File: config.mk
export PLATFORM = ihp-sg13g2
export DESIGN_NAME = rvsteel_bus_adapter
export DESIGN_NICKNAME = d
export VERILOG_FILES = /design/src/rtl/rvsteel_bus_adapter_pkg.sv /design/src/rtl/rvsteel_bus_adapter_byte_merge.sv /design/src/rtl/rvsteel_bus_adapter.sv
export SDC_FILE = /design/constraint.sdc
export NUM_CORES = 1
export LEC_CHECK = 0
export ABC_AREA = 1
export BUFFER_PORTS_ARGS = -buffer_cell sg13g2_buf_2
export CAP_MARGIN = 20
export CORE_MARGIN = 20
export CORE_UTILIZATION = 45
export CTS_BUF_LIST = sg13g2_buf_8 sg13g2_buf_16
export DETAILED_ROUTE_END_ITERATION = 12
export PLACE_DENSITY = 0.71
export SLEW_MARGIN = 20
export SYNTH_ARGS = -nofsm -noshare
export SYNTH_HDL_FRONTEND = slang
export SYNTH_SLANG_ARGS = --single-unit
export TNS_END_PERCENT = 10
File: constraint.sdc
create_clock -name clk -period 1.8 [get_ports clk]
set_input_delay 0 -clock clk [delete_from_list [all_inputs] [get_ports clk]]
set_output_delay 0 -clock clk [all_outputs]
set_load 0.01 [all_outputs]
File: src/rtl/rvsteel_bus_adapter_pkg.sv
// rvsteel_bus_adapter_pkg: shared state encodings, default error word and counter sizing
package rvsteel_bus_adapter_pkg;
  localparam logic [2:0] S_IDLE    = 3'd0;
  localparam logic [2:0] S_RD_WAIT = 3'd1;
  localparam logic [2:0] S_RMW_RD  = 3'd2;
  localparam logic [2:0] S_RMW_WR  = 3'd3;
  localparam logic [2:0] S_WR_WAIT = 3'd4;
  localparam logic [2:0] S_RESP    = 3'd5;
  localparam logic [31:0] ERROR_DATA_DEFAULT = 32'hDEADBEEF;
  // Timeout counter must hold TIMEOUT_CYCLES and is never narrower than 8 bits
  function automatic int unsigned cnt_width(input int unsigned t);
    return ($clog2(t + 1) > 8) ? $clog2(t + 1) : 8;
  endfunction
endpackage

File: src/rtl/rvsteel_bus_adapter_byte_merge.sv
// rvsteel_bus_adapter_byte_merge: per-byte select of new data over old word by strobe
module rvsteel_bus_adapter_byte_merge (
  input  logic [31:0] old_i,
  input  logic [31:0] new_i,
  input  logic [3:0]  strb_i,
  output logic [31:0] merged_o
);
  for (genvar i = 0; i < 4; i++) begin : g_lane
    assign merged_o[8*i+:8] = strb_i[i] ? new_i[8*i+:8] : old_i[8*i+:8];
  end
endmodule

File: src/rtl/rvsteel_bus_adapter.sv
// rvsteel_bus_adapter: core IO bus to word-wide memory bus bridge with RMW, range check and timeout
module rvsteel_bus_adapter
  import rvsteel_bus_adapter_pkg::*;
#(
  parameter int unsigned MEMORY_SIZE    = 4096,
  parameter int unsigned TIMEOUT_CYCLES = 255,
  parameter logic [31:0] ERROR_DATA     = ERROR_DATA_DEFAULT
) (
  input  logic        clk,
  input  logic        reset,
  input  logic [31:0] rw_address,
  input  logic        read_request,
  output logic [31:0] read_data,
  output logic        read_response,
  input  logic [31:0] write_data,
  input  logic [3:0]  write_strobe,
  input  logic        write_request,
  output logic        write_response,
  output logic        mem_read,
  output logic        mem_write,
  output logic [31:0] mem_address,
  output logic [31:0] mem_write_data,
  input  logic [31:0] mem_read_data,
  input  logic        mem_read_valid,
  input  logic        mem_write_ack,
  output logic        bus_error
);
  localparam int unsigned CW = cnt_width(TIMEOUT_CYCLES);
  localparam logic [CW-1:0] TO_LAST = CW'(TIMEOUT_CYCLES);
  logic [2:0] state_q, state_d;
  logic [CW-1:0] cnt_q, cnt_d;
  logic wr_q, wr_d, err_q, err_d;
  logic rresp_q, rresp_d, wresp_q, wresp_d, mrd_q, mrd_d, mwr_q, mwr_d;
  logic [3:0] strb_q, strb_d;
  logic [31:0] wdata_q, wdata_d, rdata_q, rdata_d, addr_q, addr_d, mwdata_q, mwdata_d;
  logic [31:0] merged;
  logic oor, timeout;
  assign oor = rw_address >= MEMORY_SIZE;
  assign timeout = cnt_q == TO_LAST;
  rvsteel_bus_adapter_byte_merge u_byte_merge (
    .old_i   (mem_read_data),
    .new_i   (wdata_q),
    .strb_i  (strb_q),
    .merged_o(merged)
  );
  // Next-state and registered-output decisions for the transaction FSM
  always_comb begin
    state_d  = state_q;
    cnt_d    = cnt_q;
    wr_d     = wr_q;
    err_d    = err_q;
    strb_d   = strb_q;
    wdata_d  = wdata_q;
    rdata_d  = rdata_q;
    addr_d   = addr_q;
    mwdata_d = mwdata_q;
    rresp_d  = 1'b0;
    wresp_d  = 1'b0;
    mrd_d    = 1'b0;
    mwr_d    = 1'b0;
    case (state_q)
      S_IDLE: begin
        if (write_request) begin
          wr_d    = 1'b1;
          addr_d  = {rw_address[31:2], 2'b00};
          wdata_d = write_data;
          strb_d  = write_strobe;
          cnt_d   = '0;
          err_d   = err_q | read_request | oor;
          if (oor || write_strobe == 4'b0000) state_d = S_RESP;
          else if (write_strobe == 4'b1111) begin
            mwr_d    = 1'b1;
            mwdata_d = write_data;
            state_d  = S_WR_WAIT;
          end else begin
            mrd_d   = 1'b1;
            state_d = S_RMW_RD;
          end
        end else if (read_request) begin
          wr_d   = 1'b0;
          addr_d = {rw_address[31:2], 2'b00};
          cnt_d  = '0;
          err_d  = err_q | oor;
          rdata_d = oor ? ERROR_DATA : rdata_q;
          mrd_d   = !oor;
          state_d = oor ? S_RESP : S_RD_WAIT;
        end
      end
      S_RD_WAIT: begin
        if (mem_read_valid) begin
          rdata_d = mem_read_data;
          state_d = S_RESP;
        end else if (timeout) begin
          rdata_d = ERROR_DATA;
          err_d   = 1'b1;
          state_d = S_RESP;
        end else cnt_d = cnt_q + CW'(1);
      end
      S_RMW_RD: begin
        if (mem_read_valid) begin
          mwr_d    = 1'b1;
          mwdata_d = merged;
          cnt_d    = '0;
          state_d  = S_WR_WAIT;
        end else if (timeout) begin
          err_d   = 1'b1;
          state_d = S_RESP;
        end else cnt_d = cnt_q + CW'(1);
      end
      S_WR_WAIT: begin
        if (mem_write_ack) state_d = S_RESP;
        else if (timeout) begin
          err_d   = 1'b1;
          state_d = S_RESP;
        end else cnt_d = cnt_q + CW'(1);
      end
      S_RESP: begin
        rresp_d = !wr_q;
        wresp_d = wr_q;
        state_d = S_IDLE;
      end
      default: state_d = S_IDLE;
    endcase
  end
  // State and output registers; reset aborts any transaction without a response
  always_ff @(posedge clk or negedge reset) begin
    if (!reset) begin
      state_q  <= S_IDLE;
      cnt_q    <= '0;
      wr_q     <= 1'b0;
      err_q    <= 1'b0;
      strb_q   <= '0;
      wdata_q  <= '0;
      rdata_q  <= '0;
      addr_q   <= '0;
      mwdata_q <= '0;
      rresp_q  <= 1'b0;
      wresp_q  <= 1'b0;
      mrd_q    <= 1'b0;
      mwr_q    <= 1'b0;
    end else begin
      state_q  <= state_d;
      cnt_q    <= cnt_d;
      wr_q     <= wr_d;
      err_q    <= err_d;
      strb_q   <= strb_d;
      wdata_q  <= wdata_d;
      rdata_q  <= rdata_d;
      addr_q   <= addr_d;
      mwdata_q <= mwdata_d;
      rresp_q  <= rresp_d;
      wresp_q  <= wresp_d;
      mrd_q    <= mrd_d;
      mwr_q    <= mwr_d;
    end
  end
  assign read_data      = rdata_q;
  assign read_response  = rresp_q;
  assign write_response = wresp_q;
  assign mem_read       = mrd_q;
  assign mem_write      = mwr_q;
  assign mem_address    = addr_q;
  assign mem_write_data = mwdata_q;
  assign bus_error      = err_q;
endmodule

== Word level (Yosys, flattened, before mapping) ==
Cells that the tools add are included.

* Output and inout port bits: 101
* Bits of input ports: 106
* Word-level logic and storage cells: 107
* Register bits after elaboration: 149

* Multiplexer cells: 54
* Order comparisons: 1
* Equal/unequal tests: 18
* Add/subtract/negate cells: 1
* Bitwise operators: 3
* Reductions and logical operators: 17

{| class="wikitable"
|+ Operators by type and width
! operator !! count
|-
| $mux W32 || 11
|-
| $pmux W32 S2 || 2
|-
| $mux W8 || 10
|-
| $ge A32 B13 Y1 const B || 1
|-
| $pmux W8 S4 || 1
|-
| $mux W3 || 9
|-
| $ne A2 B2 Y1 const B || 10
|-
| $mux W1 || 18
|-
| $pmux W3 S4 || 1
|-
| $reduce_and A5 Y1 || 2
|-
| $add A8 B1 Y8 const B || 1
|-
| $eq A8 B8 Y1 const B || 1
|-
| $reduce_and A4 Y1 || 2
|-
| $eq A3 B3 Y1 const B || 2
|-
| $ne A3 B3 Y1 const B || 2
|-
| $reduce_bool A2 Y1 || 3
|-
| $eq A4 B4 Y1 const B || 1
|-
| $logic_not A4 Y1 || 1
|-
| $reduce_and A2 Y1 || 2
|-
| $reduce_bool A4 Y1 || 1
|-
| $eq A3 B1 Y1 const B || 1
|-
| $eq A3 B2 Y1 const B || 1
|-
| $logic_not A3 Y1 || 1
|-
| $or A1 B1 Y1 || 3
|-
| 6 further kinds || 7
|}

== Longest topological paths before layout ==
Gate-level depths: netlist (run 1).

* Depth after elaboration: 5
* Mapped depth: 12
* Depth with buffers taken out: 10

== By module ==
From an unflattened synthesis (run 1), not the netlist that was laid out.

* Cells, all modules: 862
* Area total of the unflattened synthesis: 13907.3 um^2

{| class="wikitable"
|+ By module, submodules not included
! module !! cells an instance !! area an instance (um^2) !! times used !! seq. area each (um^2)
|-
| rvsteel_bus_adapter || 758 || 12659.0 || 1 || 7201.4
|-
| rvsteel_bus_adapter_byte_merge || 104 || 1248.3 || 1 || 0.0
|}

== Worst setup path before layout (run 1) ==
OpenSTA, ideal clock, no wires.

* Path type: reg-to-reg
* Start: register state_q[1]
* End: register wdata_q[16]
* Path buffers: 2
* Arrival: 1.003 ns
* Cell stages (with the launch flop): 7
* Setup time: 0.122 ns
* Required time: 1.678 ns
* Path slack: 0.675 ns
* Clock period less this slack: 1.125 ns
* Path through: dfrbpq_1 > nor2_1 > nand2_2 > nor2_1 > buf_2 > buf_2 > mux2_1

* Word-level cells in the longest chain between the ends: 2

{| class="wikitable"
|+ Ends and longest elaborated chain
! element !! line !! text
|-
| start: declaration || rvsteel_bus_adapter.sv:30 || <nowiki>logic [2:0] state_q, state_d;</nowiki>
|-
| start signal: assignment || rvsteel_bus_adapter.sv:142 || <nowiki>state_q <= state_d;</nowiki>
|-
| $logic_not A3 Y1 || rvsteel_bus_adapter.sv:61 || <nowiki>case (state_q)</nowiki>
|-
| $reduce_and A2 Y1 (no line) || -- ||
|-
| end signal: assignment || rvsteel_bus_adapter.sv:147 || <nowiki>wdata_q <= wdata_d;</nowiki>
|-
| end: declaration || rvsteel_bus_adapter.sv:35 || <nowiki>logic [31:0] wdata_q, wdata_d, rdata_q, rdata_d, addr_q, addr_d, mwdata_q, mwdata_d;</nowiki>
|}

Every way passes these cells.
A chain may end at the register's enable or synchronous reset.

== Worst setup path after layout (run 1) ==
* Start: register state_q[1]
* End: register rdata_q[29] (netlist: read_data[29])

* Word-level cells in the longest chain between the ends: 3
* Elaborated cells on any way between the ends: 9
* Those cells by class: 5 x eq/ne; 1 x mux; 3 x reduce/logical

{| class="wikitable"
|+ Ends and longest elaborated chain
! element !! line !! text
|-
| $eq A3 B1 Y1 / $logic_not A3 Y1 (equally long branches) || rvsteel_bus_adapter.sv:61 ||
|-
| $ne A3 B3 Y1 (no line) (tied with other cells) || -- ||
|-
| $reduce_and A5 Y1 (no line) || -- ||
|-
| end signal: assignment || rvsteel_bus_adapter.sv:148 || <nowiki>rdata_q <= rdata_d;</nowiki>
|-
| end: declaration || rvsteel_bus_adapter.sv:35 ||
|}

Several ways; a longest one is shown, not always the timed one.

==> flow_summary_export.csv, run 1 <==
group,metric,value,unit
drt,routed-wl-metal4,1130,µm
floorplanning,core,0.0272,mm²
floorplanning,die_x,208,µm
floorplanning,dieArea,0.0431,mm²
placement,dp_cells,982,
pwr,p_total,14.5,mW
setup_path,cp-end-kind,"flip-flop",
timing,hold_viol_final,0,
timing,drv_fanout,1,
final_layout,fill_cells,1259,
final_layout,drive_gt1_share,23.6,%
drt,viasPerCell,5.62,
drt,drt-initial-drc-count,343,
setup_path,cp_max_fo,8,
cts,cts.reportedPaths.clkPinSlew,0.03,ns
setup_path,path_delay_family,"simple AND/OR/NAND/NOR gates",
drt,drc,0,
logic_synthesis,ys_top_cells_by_area,"dfrbpq_1, mux2_1, nand2_1, nor2_1, a21oi_1",
timing,hold_slack,0.0472,ns
cts,numCtsBuffers,49,
floorplanning,num_tap_cells,0,
timing,rsz0062_at_grt,"no",
floorplanning,io_pins,207,
global_routing,grt_start_max_net_pins,17,
setup_path,crit_arrival,1.78,ns
cts,cts.path.max_buffers,3,
drt,metal2_length,17400,µm
drt,finalWirelength,32500,µm
drt,dr_total_vias,6442,
cts,cts.sinks,147,
placement,post-dp-hpwl,23300,µm
logic_synthesis,yosysMostFrequentCell,"dfrbpq_1",
timing,tightest_slew,0.515,ns
timing,min_period_over_period,85.8,%
cts,cts_max_level,5,
global_routing,grt_pass1_vias,6737,
cts,cts_resized,0,
setup_path,critical_path_class,"flip-flop to flip-flop",
timing,clock_skew,0.00756,ns
logic_synthesis,postSynthAreaPerCell,17.1,µm²
cts,clkLatencyLatePin,0.37,ns
timing,fmax,647,MHz
setup_path,start_kind,"flip-flop",
logic_synthesis,synth_area,0.0126,mm²
drt,ant_nets,0,
floorplanning,die_y,208,µm
timing,finalCriticalPeriod,1.55,ns
cts,postCtsSetupBuffers,0,
worst_hold_path,min_path_type,"input pin to flip-flop",
run,maxCapViolCount,0,
global_routing,antenna_found_initial,0,
cts,tritoncts,"built",
logic_synthesis,synthDistinctLibCells,27,
final_layout,final_cells,1147,
logic_synthesis,synth_top_cell_area_share,57.0,%
pwr,p_leak,740,nW
pwr,p_per_area,810,mW/mm²
timing,finalSetupViolCount,0,
logic_synthesis,ys.flop_type,"dfrbpq_1",
placement,dpl-instance-area,0.0147,mm²
final_layout,final_area,0.0179,mm²
final_layout,num-nets-final,1242,
timing,finalSetupTns,0,ns
global_routing,grt_first_pass_wirelength,48500,µm
drt,drt-wirelength-per-cell,28.4,µm
timing,drv_slew,0,
drt,drt-pass1-iter-count,4,
logic_synthesis,ys_seq_area_share,57.0,%
final_layout,n_antenna_cell,0,
run_status,outcome,"finished, violations left",
logic_synthesis,synth_common_cells,"dfrbpq_1, nand2_1, nor2_1",
floorplanning,rows,43,
setup_path,path_cells,"nor2_1 > o21ai_1 > nor3_2 > nand2_2 > nand2_1 > nand2_1",
cts,root_buffer,"buf_8",
global_routing,grt.total_usage,10.1,%
setup_path,worst-path-buf-inv,0,
drt,wl_metal3,14000,µm
drt,top_layer_used,"Metal4",
setup_path,crit_top_cell,"nand2_1",
placement,gp_congestion,0.612,
placement,port_buffers,202,
final_layout,syn2layout_area_growth,42.1,%
logic_synthesis,synthCells,739,
run_status,violations,"fanout limit",
global_routing,grt_overflow,0,
pwr,ir_worst_vdd,18.7,mV
logic_synthesis,yosys.area.top_type,"dfrbpq_1",
cts,ctsHoldBuffers,103,
setup_path,crit_slowest_cell,"nor3_2",
timing,slew_headroom,79.5,%
logic_synthesis,yosysWarnings,1,
setup_path,critical_path.max_stage_delay,0.44,ns
logic_synthesis,ys_ff_latch,147,
setup_path,required,2.04,ns
floorplanning,initial_core_util,46.5,%
[registers in the layout, indices dropped and copies added (netlist names)]
register	flops
mem_write_data	32
read_data	32
wdata_q	32
mem_address	30
cnt_q	8
strb_q	4
state_q	3
bus_error	1
mem_read	1
mem_write	1
read_response	1
wr_q	1
write_response	1
[report_power, final]
| group | internal (mW) | total [mW] | switching [mW] |
|---|---|---|---|
| clock network | 2.65 | 3.83 | 1.17 |
| registers | 6.37 | 6.87 | 0.506 |
| logic | 1.83 | 3.84 | 2.01 |
| total | 10.9 | 14.5 | 3.68 |
[final timing paths]
check                                  startpoint                             end  slack [ns]  cells after the start
max reg2reg                state_q[1]$_DFFE_PN0P_       read_data[29]$_DFFE_PN0P_        0.25                      6
min                                 mem_write_ack          state_q[0]$_DFFE_PN0P_        0.05                      5
max in group asynchronous                   reset     mem_address[30]$_DFFE_PN0P_        0.80                      5
max                        state_q[1]$_DFFE_PN0P_       read_data[29]$_DFFE_PN0P_        0.25                      6
min in group asynchronous                   reset  mem_write_data[25]$_DFFE_PN0P_        0.28                      2
min reg2reg                      wr_q$_DFFE_PN0P_         read_response$_DFF_PN0_        0.26                      1
[per-layer routing]
metal	track usage [%]	up-vias
Metal5	0	-
Metal4	0.521	0
Metal1	-	3349
Metal2	25.4	2958
Metal3	15.6	135
[worst min-delay path: stages]
cell and delay [ns]:
buf_2 0.06, nor2b_1 0.08, nand3b_1 0.11, a21oi_1 0.10, nor2b_1 0.04
[final cells by class]
cell class | count | area, µm² | area share (%)
inverters | 37 | 205 | 1.14
clock inverters | 13 | 70.8 | 0.394
multi-input cells | 510 | 4770 | 26.6
repair buffers | 389 | 4180 | 23.3
flip-flops and latches | 147 | 7200 | 40.1
tie cells | 2 | 14.5 | 0.0809
clock buffers | 49 | 1500 | 8.38
[stage by stage]
step | setup slack, ns | util (%)
after floorplan | 0.675 | -
after global placement | 0.294 | 54.1
after detailed placement | 0.266 | 54.1
after CTS | 0.228 | 66.1
after global routing | 0.103 | 66.1
final | 0.255 | 66.1
[layout by cell type (no fill, tap or decap), types with 2 or more instances in the layout]
master / instances
buf_1: 74
buf_8: 34
tielo: 2
buf_2: 207
dlygate4sd3_1: 103
nand4_1: 2
nand2b_1: 33
dfrbpq_1: 147
nand3b_1: 2
o21ai_1: 45
nor4_1: 2
buf_4: 4
mux2_1: 57
buf_16: 16
a21oi_1: 73
nand2_2: 3
inv_1: 48
nor2b_1: 6
nor3_2: 2
nor2_1: 109
and2_1: 2
nand3_1: 42
inv_2: 2
nand2_1: 126
nor3_1: 2
[cell families (layout without fill, tap and decap cells)]
| family | after synthesis | count (layout) | synth area share (%) |
|---|---|---|---|
| DFF | 147 | 147 | 57.0 |
| other | 1 | 2 | 0.0575 |
| AOI/OAI and AO/OA | 119 | 119 | 8.56 |
| buffers and inverters | 81 | 488 | 5.11 |
| and+or+nand+nor | 334 | 334 | 21.0 |
| muxes | 57 | 57 | 8.19 |
(Power assumes the default switching activity.)
==> inputs of run 2 (changes only) <==
--- a/config.mk
+++ b/config.mk
@@ -12,7 +12,7 @@
 export CORE_UTILIZATION = 45
 export CTS_BUF_LIST = sg13g2_buf_8 sg13g2_buf_16
 export DETAILED_ROUTE_END_ITERATION = 12
-export PLACE_DENSITY = 0.71
+export PLACE_DENSITY = 0.74
 export SLEW_MARGIN = 20
 export SYNTH_ARGS = -nofsm -noshare
 export SYNTH_HDL_FRONTEND = slang
==> constraint.sdc (replaced) <==
create_clock -name clk -period 1.4 [get_ports clk]
set_input_delay 0 -clock clk [delete_from_list [all_inputs] [get_ports clk]]
set_output_delay 0 -clock clk [all_outputs]
set_load 0.01 [all_outputs]
==> run 2 against run 1 <==
The run still ends with fanout limit unresolved. Sequential cell count did not move. Utilization rose by 0.85 points. Die area did not move. Global-route usage rose by 0.089 points. Clock skew barely moved. Register-to-register slack got worse by 0.16 ns. Worst setup slack got worse by 0.16 ns. Critical endpoint is now mem_write_data[24]$_DFFE_PN0P_. Largest cell class unchanged.
==> flow_summary_export.csv, run 2 (synthesis gave the netlist of run 1 again) <==
group,metric,value,unit
timing,drv_slew,0,
setup_path,critical_path_class,"input pin to flip-flop",
timing,drv_fanout,1,
timing,finalSetupViolCount,0,
timing,finalSetupTns,0,ns
placement,post-dp-hpwl,23500,µm
timing,min_period_over_period,93.0,%
pwr,p_total,18.9,mW
drt,routed-wl-metal4,1460,µm
pwr,p_switching,4.76,mW
drt,metal2_length,17800,µm
run_status,violations,"fanout limit",
drt,finalWirelength,33300,µm
pwr,p_seq_share,46.8,%
cts,tritoncts,"built",
final_layout,num-nets-final,1256,
cts,clkLatencyLatePin,0.37,ns
floorplanning,core,0.0272,mm²
setup_path,required,1.65,ns
global_routing,grt_pass1_vias,6683,
placement,port_buffers,202,
setup_path,start_kind,"input pin",
run,maxCapViolCount,0,
drt,drc,0,
pwr,power_frac_comb,27.2,%
worst_hold_path,hold_depth,5,
cts,cts.path.max_buffers,3,
drt,dr_total_vias,6615,
cts,cts.sinks,147,
drt,ant_nets,0,
timing,setup_ws,0.0986,ns
cts,cts.reportedPaths.clkPinSlew,0.02,ns
pwr,p_leak,731,nW
floorplanning,initial_core_util,46.5,%
drt,drt-initial-drc-count,320,
global_routing,grt_overflow,0,
global_routing,grt_start_max_net_pins,17,
cts,root_buffer,"buf_8",
timing,hold_viol_final,0,
floorplanning,num_tap_cells,0,
timing,hold_slack,0.0272,ns
setup_path,cp-end-kind,"flip-flop",
final_layout,fill_cells,1235,
final_layout,layout_commonest_cell,"buf_2",
timing,fmax,768,MHz
pwr,p_int,14.1,mW
placement,gp_congestion,0.607,
global_routing,grt_first_pass_wirelength,48600,µm
floorplanning,rows,43,
pwr,ir_worst_vdd,10.9,mV
cts,cts_max_level,5,
setup_path,cp_max_fo,8,
drt,viasPerCell,5.69,
drt,drt-wirelength-per-cell,28.7,µm
timing,clock_skew,0.00716,ns
global_routing,antenna_found_initial,1,
floorplanning,die_y,208,µm
worst_hold_path,min_path_type,"input pin to flip-flop",
global_routing,grt.total_usage,10.2,%
setup_path,r2r_cells,8,
floorplanning,die_x,208,µm
floorplanning,dieArea,0.0431,mm²
drt,drt-pass1-iter-count,5,
placement,pre_cts_slack,0.0906,ns
final_layout,fin_util,67.0,%
pwr,switching_share,25.3,%
pwr,p_per_area,1040,mW/mm²
timing,slew_headroom,88.9,%
run_status,outcome,"finished, violations left",
final_layout,drive_gt1_share,25.1,%
final_layout,layout_common_cells,"buf_2, dfrbpq_1, nand2_1",
final_layout,syn2layout_area_growth,44.0,%
timing,finalCriticalPeriod,1.30,ns
floorplanning,io_pins,207,
drt,wl_metal3,14000,µm
pwr,clock_power_share,26.0,%
cts,numCtsBuffers,49,
setup_path,crit_arrival,1.55,ns
timing,tightest_slew,0.277,ns
==> run 2: path summary, 6_finish.rpt <==
check | from | end | slack (ns)
worst max-delay path | rw_address[15] | mem_write_data[24]$_DFFE_PN0P_ | 0.1
worst min-delay path | mem_write_ack | state_q[0]$_DFFE_PN0P_ | 0.03
worst max register to register | state_q[0]$_DFFE_PN0P_ | cnt_q[1]$_DFFE_PN0P_ | 0.1
worst min register to register | wr_q$_DFFE_PN0P_ | read_response$_DFF_PN0_ | 0.26
max in group asynchronous | reset | mem_address[5]$_DFFE_PN0P_ | 0.61
min in group asynchronous | reset | wdata_q[30]$_DFFE_PN0P_ | 0.26
==> run 2: area by class of cell <==
cell class                 instances  area, µm²  area share (%)
multi-input combinational        510       4790            26.4
timing repair buffer             403       4380            24.1
clock buffer                      49       1500            8.27
inverter                          37        207            1.14
tie                                2       14.5          0.0798
antenna                            1       5.44          0.0299
sequential                       147       7200            39.6
clock inverter                    13       70.8           0.389
==> run 2: layer usage <==
| layer | GRT usage (%) | part of all wire [%] |
|---|---|---|
| Metal5 | 0 | 0.033 |
| Metal4 | 0.187 | 4.4 |
| Metal3 | 15.5 | 42 |
| Metal2 | 26.3 | 53 |
==> run 2: repair_timing <==
item / in CTS / in global routing
hold buffers: 102 / 0
setup buffers: 0 / 3
hold endpoints to repair: 138 / 0
setup endpoints to repair: 0 / 89
gates resized for setup: 0 / 13
==> run 2: power by group through the flow <==
stage,logic [mW],clock network (mW),registers (mW)
3_3_place_gp,4.76,0,8.81
2_1_floorplan,2.65,0,8.92
3_5_place_dp,4.88,0,8.82
4_1_cts,5.07,4.93,8.80
6_report,5.12,4.90,8.83
5_1_grt,5.59,5.12,8.96
==> run 2: critical path, cell delays in order <==
cell and delay (ns):
dlygate4sd3_1 0.40, buf_2 0.10, nor2_1 0.08, nand2_1 0.10, nor2_2 0.09, nand2_2 0.09
nor2_1 0.10, nand2_1 0.06, nand2_1 0.06, buf_4 0.15, buf_2 0.14, nand3_1 0.11
nand2_1 0.05
==> run 2: per-stage QoR <==
| step | cells | area [µm²] |
|---|---|---|
| finish | 1162 | 18200 |
| global route | 1162 | 18200 |
| CTS | 1158 | 18100 |
| detailed placement | 994 | 14900 |
| global placement | 994 | 14900 |
| floorplan | 740 | 12600 |
==> inputs of run 3 (changes only) <==
--- a/config.mk
+++ b/config.mk
@@ -12,7 +12,8 @@
 export CORE_UTILIZATION = 45
 export CTS_BUF_LIST = sg13g2_buf_8 sg13g2_buf_16
 export DETAILED_ROUTE_END_ITERATION = 12
-export PLACE_DENSITY = 0.74
+export PLACE_DENSITY_LB_ADDON = 0.25
+export RECOVER_POWER = 50
 export SLEW_MARGIN = 20
 export SYNTH_ARGS = -nofsm -noshare
 export SYNTH_HDL_FRONTEND = slang
==> run 3 against run 2 <==
The run still ends with fanout limit unresolved. Sequential power about the same. Largest power group unchanged. Power decreased by 1.1%. Clock skew shrank 0.0022 ns. Sequential share of layout area rose by 0.18 points. Wire length fell by 2.4%. Critical path depth fell by 6. Cell area decreased by 0.46%. Clock power about the same. First-iteration DRC count fell by 22%. Combinational power fell by 4%. Critical path type is now flip-flop to flip-flop.
==> flow_summary_export.csv, run 3 (synthesis gave the netlist of run 1 again) <==
group,metric,value,unit
run_status,outcome,"finished, violations left",
run_status,violations,"fanout limit",
final_layout,num-nets-final,1265,
floorplanning,num_tap_cells,0,
timing,slew_headroom,90.5,%
drt,drt-pass1-iter-count,4,
setup_path,start_kind,"flip-flop",
setup_path,crit_slowest_cell,"dfrbpq_1",
timing,drv_slew,0,
setup_path,cp_max_fo,6,
floorplanning,rows,43,
drt,drt-wirelength-per-cell,27.8,µm
floorplanning,io_pins,207,
setup_path,crit_arrival,1.50,ns
worst_hold_path,min_path_type,"input pin to flip-flop",
setup_path,worst-path-buf-inv,0,
cts,cts_max_level,5,
drt,drt-initial-drc-count,250,
pwr,p_leak,719,nW
drt,ant_nets,0,
drt,viasPerCell,5.58,
timing,clock_skew,0.00497,ns
final_layout,layout_common_cells,"buf_1, dfrbpq_1, buf_2",
setup_path,critical_path.max_stage_delay,0.19,ns
timing,min_period_over_period,90.6,%
run,maxCapViolCount,0,
timing,tightest_slew,0.238,ns
final_layout,multi_input_area,0.00480,mm²
final_layout,n_antenna_cell,0,
cts,cts.path.max_buffers,3,
global_routing,antenna_found_initial,0,
cts,root_buffer,"buf_8",
pwr,p_per_area,1030,mW/mm²
cts,cts.sinks,147,
setup_path,required,1.63,ns
setup_path,path_delay_family,"simple AND/OR/NAND/NOR gates",
floorplanning,initial_core_util,46.5,%
final_layout,layout_commonest_cell,"buf_1",
drt,dr_total_vias,6529,
timing,hold_viol_final,0,
timing,rsz0062_at_grt,"yes",
timing,finalCriticalPeriod,1.27,ns
timing,fmax,788,MHz
floorplanning,dieArea,0.0431,mm²
setup_path,cp-end-kind,"flip-flop",
global_routing,grt_pass1_vias,6852,
setup_path,path_cells,"nor2_1 > nand2_1 > nand3_1 > nand3b_1 > nor2_2 > nand2b_2 > o21ai_1",
cts,clkLatencyLatePin,0.37,ns
global_routing,grt_first_pass_wirelength,48300,µm
final_layout,seqCellArea,0.00720,mm²
global_routing,grt_start_max_net_pins,17,
pwr,ir_worst_vdd,16.0,mV
floorplanning,die_x,208,µm
final_layout,fin_util,66.6,%
timing,finalSetupTns,0,ns
drt,finalWirelength,32500,µm
cts,cts.reportedPaths.clkPinSlew,0.03,ns
floorplanning,core,0.0272,mm²
drt,drc,0,
setup_path,critical_path_class,"flip-flop to flip-flop",
cts,tritoncts,"built",
final_layout,drive_gt1_share,17.4,%
floorplanning,die_y,208,µm
cts,numCtsBuffers,49,
final_layout,syn2layout_area_growth,43.3,%
timing,finalSetupViolCount,0,
global_routing,grt_overflow,0,
final_layout,fill_cells,1319,
timing,drv_fanout,1,
placement,port_buffers,202,
global_routing,grt.total_usage,10.0,%
placement,gp_congestion,0.623,
placement,post-dp-hpwl,23800,µm
==> run 3: cell types whose count changed in the layout (fill, tap and decap cells not counted) <==
cell       delta
buf_8         +1
inv_2         -1
buf_4         -1
antennanp     -1
nor3_2        +1
buf_2        -87
inv_1         +1
nor3_1        -1
buf_1        +96
==> run 3: timing repair <==
| action | 4_1_cts | 5_1_grt |
|---|---|---|
| gates resized for setup | 0 | 12 |
| setup buffers | 0 | 4 |
| hold buffers | 102 | 0 |
| endpoints found under the setup margin | 0 | 75 |
| hold endpoints to repair | 138 | 0 |
==> run 3: metal layers <==
metal	vias up	routed length (µm)	GRT usage, %
Metal1	3396	-	-
Metal3	157	14200	15.6
Metal5	-	0	0
Metal2	2976	17200	25.2
Metal4	0	1010	0.198
==> run 3: final timing paths <==
check	endpoint	slack [ns]	cells after the start	startpoint
max	cnt_q[0]$_DFFE_PN0P_	0.13	7	state_q[1]$_DFFE_PN0P_
min	state_q[0]$_DFFE_PN0P_	0.03	5	mem_write_ack
max reg2reg	cnt_q[0]$_DFFE_PN0P_	0.13	7	state_q[1]$_DFFE_PN0P_
min reg2reg	read_response$_DFF_PN0_	0.26	1	wr_q$_DFFE_PN0P_
max in group asynchronous	read_data[9]$_DFFE_PN0P_	0.45	5	reset
min in group asynchronous	mem_write_data[30]$_DFFE_PN0P_	0.42	3	reset
==> run 3: cell type report <==
cell class | instances | share of cell area (%)
sequential | 147 | 39.8
tie | 2 | 0.0802
clock buffer | 49 | 8.31
timing repair buffer | 412 | 23.8
clock inverter | 13 | 0.391
inverter | 37 | 1.13
multi-input combinational | 510 | 26.5
==> run 3: worst min-delay path, cell delays in order <==
cell and delay [ns]:
buf_2 0.06, nor2b_1 0.08, nand3b_1 0.10, a21oi_1 0.09, nor2b_1 0.03
==> run 3: where the power goes <==
group | switching, mW | internal (mW)
clock network | 1.47 | 3.41
logic | 2.59 | 2.34
registers | 0.649 | 8.19
==> run 3: through the flow <==
step | hold WS, ns | setup WS [ns] | cell area, µm² | total power, mW | instances
floorplan | 0.0970 | 0.275 | 12600 | 11.6 | 740
global placement | 0.182 | 0.110 | 15000 | 13.7 | 1002
detailed placement | 0.184 | 0.100 | 15000 | 13.8 | 1002
CTS | 0.0147 | 0.0834 | 18200 | 18.9 | 1166
global route | 0.0424 | 0.00845 | 18100 | 19.6 | 1170
finish | 0.0331 | 0.131 | 18100 | 18.7 | 1170
